$ cat config.mk
export PLATFORM = asap7
export DESIGN_NAME = cpu_sequencer
export DESIGN_NICKNAME = d
export VERILOG_FILES = /design/src/rtl/cpu_pkg.sv /design/src/rtl/cpu_wait_timer.sv /design/src/rtl/cpu_sequencer.sv
export SDC_FILE = /design/constraint.sdc
export NUM_CORES = 1
export LEC_CHECK = 0
export ABC_CLOCK_PERIOD_IN_PS = 260
export BUFFER_PORTS_ARGS = -buffer_cell BUFx4_ASAP7_75t_R
export CAP_MARGIN = 30
export CELL_PAD_IN_SITES_DETAIL_PLACEMENT = 0
export CELL_PAD_IN_SITES_GLOBAL_PLACEMENT = 1
export CORE_AREA = 1.2 1.2 6.3 6.5
export CORNER = BC
export DETAILED_ROUTE_END_ITERATION = 10
export DIE_AREA = 0 0 7.5 7.7
export GPL_ROUTABILITY_DRIVEN = 0
export PLACE_DENSITY = 0.75
export SYNTH_ARGS = -nofsm -noshare
export SYNTH_HDL_FRONTEND = slang
export SYNTH_SLANG_ARGS = --single-unit
export TNS_END_PERCENT = 5
$ cat constraint.sdc
# times in ps, capacitances in fF
create_clock -name clk -period 260 [get_ports clk]
set_input_delay 26 -clock clk [delete_from_list [all_inputs] [get_ports clk]]
set_output_delay 26 -clock clk [all_outputs]
set_load 1 [all_outputs]
$ cat src/rtl/cpu_pkg.sv
// Shared types for the accumulator CPU sequencer: opcodes, phase encoding
// and the memory-read opcode helper.
package cpu_pkg;

  localparam int unsigned PHASE_W      = 3;
  localparam int unsigned STATE_W      = PHASE_W + 1;
  localparam int unsigned MAX_WAIT_DEF = 15;

  typedef enum logic [PHASE_W-1:0] {
    HLT = 3'd0,
    SKZ = 3'd1,
    ADD = 3'd2,
    AND = 3'd3,
    XOR = 3'd4,
    LDA = 3'd5,
    STO = 3'd6,
    JMP = 3'd7
  } opcode_t;

  // HALTED sits outside the 8-phase ring, flagged by the extra top bit.
  typedef enum logic [STATE_W-1:0] {
    INST_ADDR  = 4'd0,
    INST_FETCH = 4'd1,
    INST_LOAD  = 4'd2,
    IDLE       = 4'd3,
    OP_ADDR    = 4'd4,
    OP_FETCH   = 4'd5,
    ALU_OP     = 4'd6,
    STORE      = 4'd7,
    HALTED     = 4'd8
  } phase_t;

  function automatic logic is_mrd(input opcode_t op);
    return (op == ADD) || (op == AND) || (op == XOR) || (op == LDA);
  endfunction

endpackage

$ cat src/rtl/cpu_wait_timer.sv
// Saturating memory wait-state counter; flags the cycle on which a stalled
// fetch reaches MAX_WAIT wait cycles.
module cpu_wait_timer #(
  parameter int unsigned MAX_WAIT = 15
) (
  input  logic clk,
  input  logic rst,
  input  logic hold,
  output logic expired_c
);

  localparam int unsigned CNT_W = $clog2(MAX_WAIT + 1);

  logic [CNT_W-1:0] count;

  // Any cycle that is not a stalled fetch is a phase advance, so it clears.
  always_ff @(posedge clk) begin
    if (rst || !hold) begin
      count <= '0;
    end else if (count != CNT_W'(MAX_WAIT)) begin
      count <= count + CNT_W'(1);
    end
  end

  assign expired_c = hold && (count >= CNT_W'(MAX_WAIT - 1));

endmodule

$ cat src/rtl/cpu_sequencer.sv
// 8-phase fetch/execute sequencer for the accumulator CPU with fetch
// wait-states, timeout and halt. `SINGLE_STEP_EN adds step/step_mode.
module cpu_sequencer
  import cpu_pkg::*;
#(
  parameter int unsigned MAX_WAIT = MAX_WAIT_DEF
) (
  input  logic         clk,
  input  logic         rst,
  input  logic [2:0]   opcode,
  input  logic         zero,
  input  logic         mem_ready,
`ifdef SINGLE_STEP_EN
  input  logic         step,
  input  logic         step_mode,
`endif
  output logic         addr_sel,
  output logic         mem_en,
  output logic         mem_we,
  output logic         ir_load,
  output logic         pc_en,
  output logic         pc_load,
  output logic         alu_en,
  output logic         accumulator_load,
  output logic         accumulator_control,
  output logic [2:0]   phase,
  output logic         halted,
  output logic         timeout
);

  phase_t  state_q, state_d;
  logic    timeout_q, timeout_d;
  opcode_t op;
  logic    mrd_c, alu_op_c, acc_path_c;
  logic    hold_c, expired_c;

  assign op         = opcode_t'(opcode);
  assign mrd_c      = is_mrd(op);
  assign alu_op_c   = (op == ADD) || (op == AND) || (op == XOR);
  assign acc_path_c = (op == LDA) || (op == STO);
  assign hold_c     = ((state_q == INST_FETCH) || (state_q == OP_FETCH)) && !mem_ready;

  cpu_wait_timer #(.MAX_WAIT(MAX_WAIT)) u_wait_timer (
    .clk       (clk),
    .rst       (rst),
    .hold      (hold_c),
    .expired_c (expired_c)
  );

  always_ff @(posedge clk) begin
    if (rst) begin
      state_q   <= INST_ADDR;
      timeout_q <= 1'b0;
    end else begin
      state_q   <= state_d;
      timeout_q <= timeout_d;
    end
  end

  // Next phase and phase-timed strobes; opcode is only consulted from OP_ADDR on.
  always_comb begin
    state_d             = state_q;
    timeout_d           = timeout_q;
    addr_sel            = 1'b0;
    mem_en              = 1'b0;
    mem_we              = 1'b0;
    ir_load             = 1'b0;
    pc_en               = 1'b0;
    pc_load             = 1'b0;
    alu_en              = 1'b0;
    accumulator_load    = 1'b0;
    accumulator_control = 1'b0;
    halted              = 1'b0;
    case (state_q)
      INST_ADDR: begin
        addr_sel = 1'b1;
`ifdef SINGLE_STEP_EN
        if (!step_mode || step) state_d = INST_FETCH;
`else
        state_d = INST_FETCH;
`endif
      end
      INST_FETCH: begin
        addr_sel = 1'b1;
        mem_en   = 1'b1;
        if (mem_ready) begin
          state_d = INST_LOAD;
        end else if (expired_c) begin
          state_d   = HALTED;
          timeout_d = 1'b1;
        end
      end
      INST_LOAD: begin
        addr_sel = 1'b1;
        mem_en   = 1'b1;
        ir_load  = 1'b1;
        state_d  = IDLE;
      end
      IDLE: begin
        addr_sel = 1'b1;
        mem_en   = 1'b1;
        ir_load  = 1'b1;
        state_d  = OP_ADDR;
      end
      OP_ADDR: begin
        if (op == HLT) begin
          state_d = HALTED;
        end else begin
          pc_en   = 1'b1;
          state_d = OP_FETCH;
        end
      end
      OP_FETCH: begin
        mem_en = mrd_c;
        if (mem_ready) begin
          state_d = ALU_OP;
        end else if (expired_c) begin
          state_d   = HALTED;
          timeout_d = 1'b1;
        end
      end
      ALU_OP: begin
        mem_en              = mrd_c;
        accumulator_load    = mrd_c;
        alu_en              = alu_op_c;
        pc_en               = (op == SKZ) && zero;
        pc_load             = (op == JMP);
        accumulator_control = acc_path_c;
        state_d             = STORE;
      end
      STORE: begin
        mem_en              = mrd_c;
        accumulator_load    = mrd_c;
        alu_en              = alu_op_c;
        pc_load             = (op == JMP);
        mem_we              = (op == STO);
        accumulator_control = acc_path_c;
        state_d             = INST_ADDR;
      end
      HALTED: begin
        halted = 1'b1;
`ifdef SINGLE_STEP_EN
        if (step_mode && step) state_d = INST_ADDR;
`endif
      end
      default: state_d = INST_ADDR;
    endcase
  end

  assign phase   = state_q[PHASE_W-1:0];
  assign timeout = timeout_q;

endmodule

==> summary.txt <==
Timing
  – Worst setup margin: between 50 and 60 ps
  – Max-slew headroom: between 80 and 90%
  – Setup TNS: 0 ps
  – Worst Max-Slew Pin Slew: 50.0 ps
  – RSZ-0062 raised after global routing: false
  – Final setup vio count: 0
  – Clock Skew: 1.33 ps
  – Max Freq: 4820 MHz
  – Period minus WS final: between 200 and 250 ps
  – Fin crit share: 79.8%
  – Fin. max-slew vios: 0
  – Final Hold Viols: 0

Floorplanning
  – Die H: 7.70 um
  – Placeable Area: 25.8 um^2
  – Initial core utilization: 34.1%
  – Die footprint: 57.8 um^2
  – Rows: 19
  – # IOs: 21
  – Chip width: 7.50 um

Detailed routing
  – DR iter-0 viols: 30
  – Average wire per standard cell: 1.39 um
  – Via/cell ratio: 5.39
  – Remaining DRCs: 0
  – Antenna Nets Post-Route: 0
  – Vias: 706
  – Detailed Route WL: between 150 and 200 um
  – First-pass iteration count of the detailed router: 2

Yosys
  – Simple-gate share of the synthesized area: 33.6%
  – Post-synthesis xor/xnor area fraction: about 3.7%
  – Synth area leaders: DFFHQNx1 (30%), AND3x1 (9.0%), OA21x2 (8.1%)
  – Sequential-to-total area share from yosys stat: 29.9%
  – Adder-cell share of the synthesized area: 0%
  – Syn Inst Count: 77
  – Mapped cell area: roughly 8.8 um^2
  – Syn Nets: between 80 and 90
  – Post-synthesis compound-gate area fraction: 18.4%
  – FF+latch count, synth: 9
  – Avg Cell Area, Syn: between 0.1 and 0.15 um^2
  – Cell taking the most area after synthesis: DFFHQNx1
  – Synth top area share: 29.9%
  – Yosys cell types: 24
  – Largest family of logic cells by synthesized area: simple AND/OR/NAND/NOR gates
  – Warnings, synthesis: 1

Clocking
  – CTS Buf Count: 3
  – Post CTS Setup Buffer Count: 0
  – CTS root buffer: BUFx2
  – Clock sinks: 9
  – Clock slew at reported path FFs: roughly 13 ps
  – CTS tree: built
  – CTS resizes: 0
  – H-tree Lvls: 1
  – Clock tree buffer depth: 2
  – Skew-Pair Late Insertion Delay: between 20 and 30 ps
  – Hold_buf cts: 0

Layout
  – Final Net Count: about 100
  – Area Overhead vs Synth: 31.2%
  – Final core area utilization: roughly 45%
  – Fillcell total: between 100 and 150
  – Commonest non-fill, non-tap cell in the layout: BUFx4
  – Commonest cells after routing, fill and taps aside: BUFx4 (20), INVx1 (10), AND3x1 (9), DFFHQNx1 (9), OA21x2 (7)
  – Number of diodes: 0
  – Share of layout cells above drive strength 1: between 40% and 50%

Global routing
  – Total gr overflow: 0
  – First-pass GRT wire length: ~310 um
  – GR Util All Layers: 4.14%
  – Pin count of the biggest net entering global routing: 10
  – Vias in the first global route: roughly 670

Setup path
  – Critical path arrival: 181 ps
  – Worst Reg-to-Reg Cells: 4
  – Critical R2R Launch: u_wait_timer.count[1]
  – Crit path kind: reg -> out
  – Critical path peak fanout: 8
  – CP Capture Type: output port
  – RR Endpoint: state_q[3]
  – Reg2reg setup slack: 99 ps
  – Startpoint class of the critical path: flip-flop
  – Worst Path Required: ~230 ps

Min path
  – Hold Startpoint: rst
  – Worst Hold End: timeout
  – Hold Path Class: in -> reg
  – Hold-critical path depth: 2

Power and ir drop
  – Pwr per Cell Area: ~11,000 mW/mm^2
  – Net switching power: between 0.03 and 0.04 mW
  – Pleak: 7.35 nW
  – Worst VDD drop: about 4.5 mV
  – Clock share of power: ~31%
  – Power, Total: about 0.13 mW
  – Sequential share of power: 46.7%
  – Gate power share: ~23%
  – Net Sw Frac: 26.5%
  – Pint: just over 0.09 mW

Status
  – Outcome: finished, final reports clean

Placed design
  – Post-DP HPWL: approximately 150 um
  – Worst slack at placement: between 80 and 90 ps
  – Port buffer count: 20

Job
  – Max Cap Viol: 0
## critical path, cell delays in order, from the launching register on
cell and delay [ps]:
DFFHQNx1 53, INVx2 21, AND3x1 28, AND5x1 31, BUFx4 19
## metal layers
metal / global-route usage [%] / wire length (um)
M5: 1.93 / 5
M7: 0 / 0
M6: 0 / 0
M3: 6.95 / 78
M4: 3.18 / 25
M2: 8.48 / 72
## power by group through the flow
stage | Clock, mW | Combinational (mW) | Sequential (mW)
after floorplan | 0 | 0.0223 | 0.0572
after global placement | 0 | 0.0286 | 0.0603
after detailed placement | 0 | 0.0284 | 0.0603
after CTS | 0.0391 | 0.0285 | 0.0587
after global routing | 0.0412 | 0.0296 | 0.0589
final | 0.0388 | 0.0283 | 0.0587
## synth_stat cells
cell type and number:
INVx3 1, BUFx2 4, NOR2x1 2, OA211x2 4, BUFx6f 1, OR3x1 4
INVx1 10, NOR3x1 1, OA21x2 7, BUFx3 3, AO21x1 1, AOI21x1 1
AND5x1 1, XOR2x2 2, AO32x1 1, OR5x1 2, AND3x1 9, INVx2 1
OR4x2 1, AND4x1 3, OAI21x1 1, DFFHQNx1 9, NAND2x1 3, AND2x2 5
## cell type report
cell class / instances / area (um^2) / area share (%)
sequential: 9 / 2.62 / 22.8
clock buffer: 4 / 0.292 / 2.53
timing repair buffer: 20 / 2.04 / 17.7
inverter: 12 / 0.569 / 4.94
multi-input combinational: 48 / 4.88 / 42.4
tap: 38 / 1.11 / 9.62
## worst max-delay path by stage
stage / depth (start not counted) / from / end
after global placement: 4 / state_q[1] / mem_we
after CTS: 4 / state_q[1] / mem_we
after global routing: 4 / state_q[1] / mem_we
final: 4 / state_q[1] / mem_we
after floorplan: 4 / u_wait_timer.count[2] / state_q[3]
after detailed placement: 4 / state_q[1] / mem_we
## through the flow
stage	cell area, um^2	instances	hold slack, ps
6_report	11.5	131	7.76
5_1_grt	11.5	131	6.93
4_1_cts	11.5	131	7.66
3_5_place_dp	11.2	127	37.5
3_3_place_gp	11.2	127	36.2
2_1_floorplan	8.78	77	20.7
## registers in the layout (all words and copies together) (netlist names)
signal              count
state_q                 4
timeout                 1
u_wait_timer.count      4
## cells by family (layout without fill, tap and decap cells)
logic type             after synthesis  after routing
AND/OR/NAND/NOR                     31             31
buffers and inverters               20             36
AO/OA/AOI/OAI                       15             15
flip-flops                           9              9
XOR/XNOR                             2              2
No activity file was read; power rests on OpenSTA's default activity.
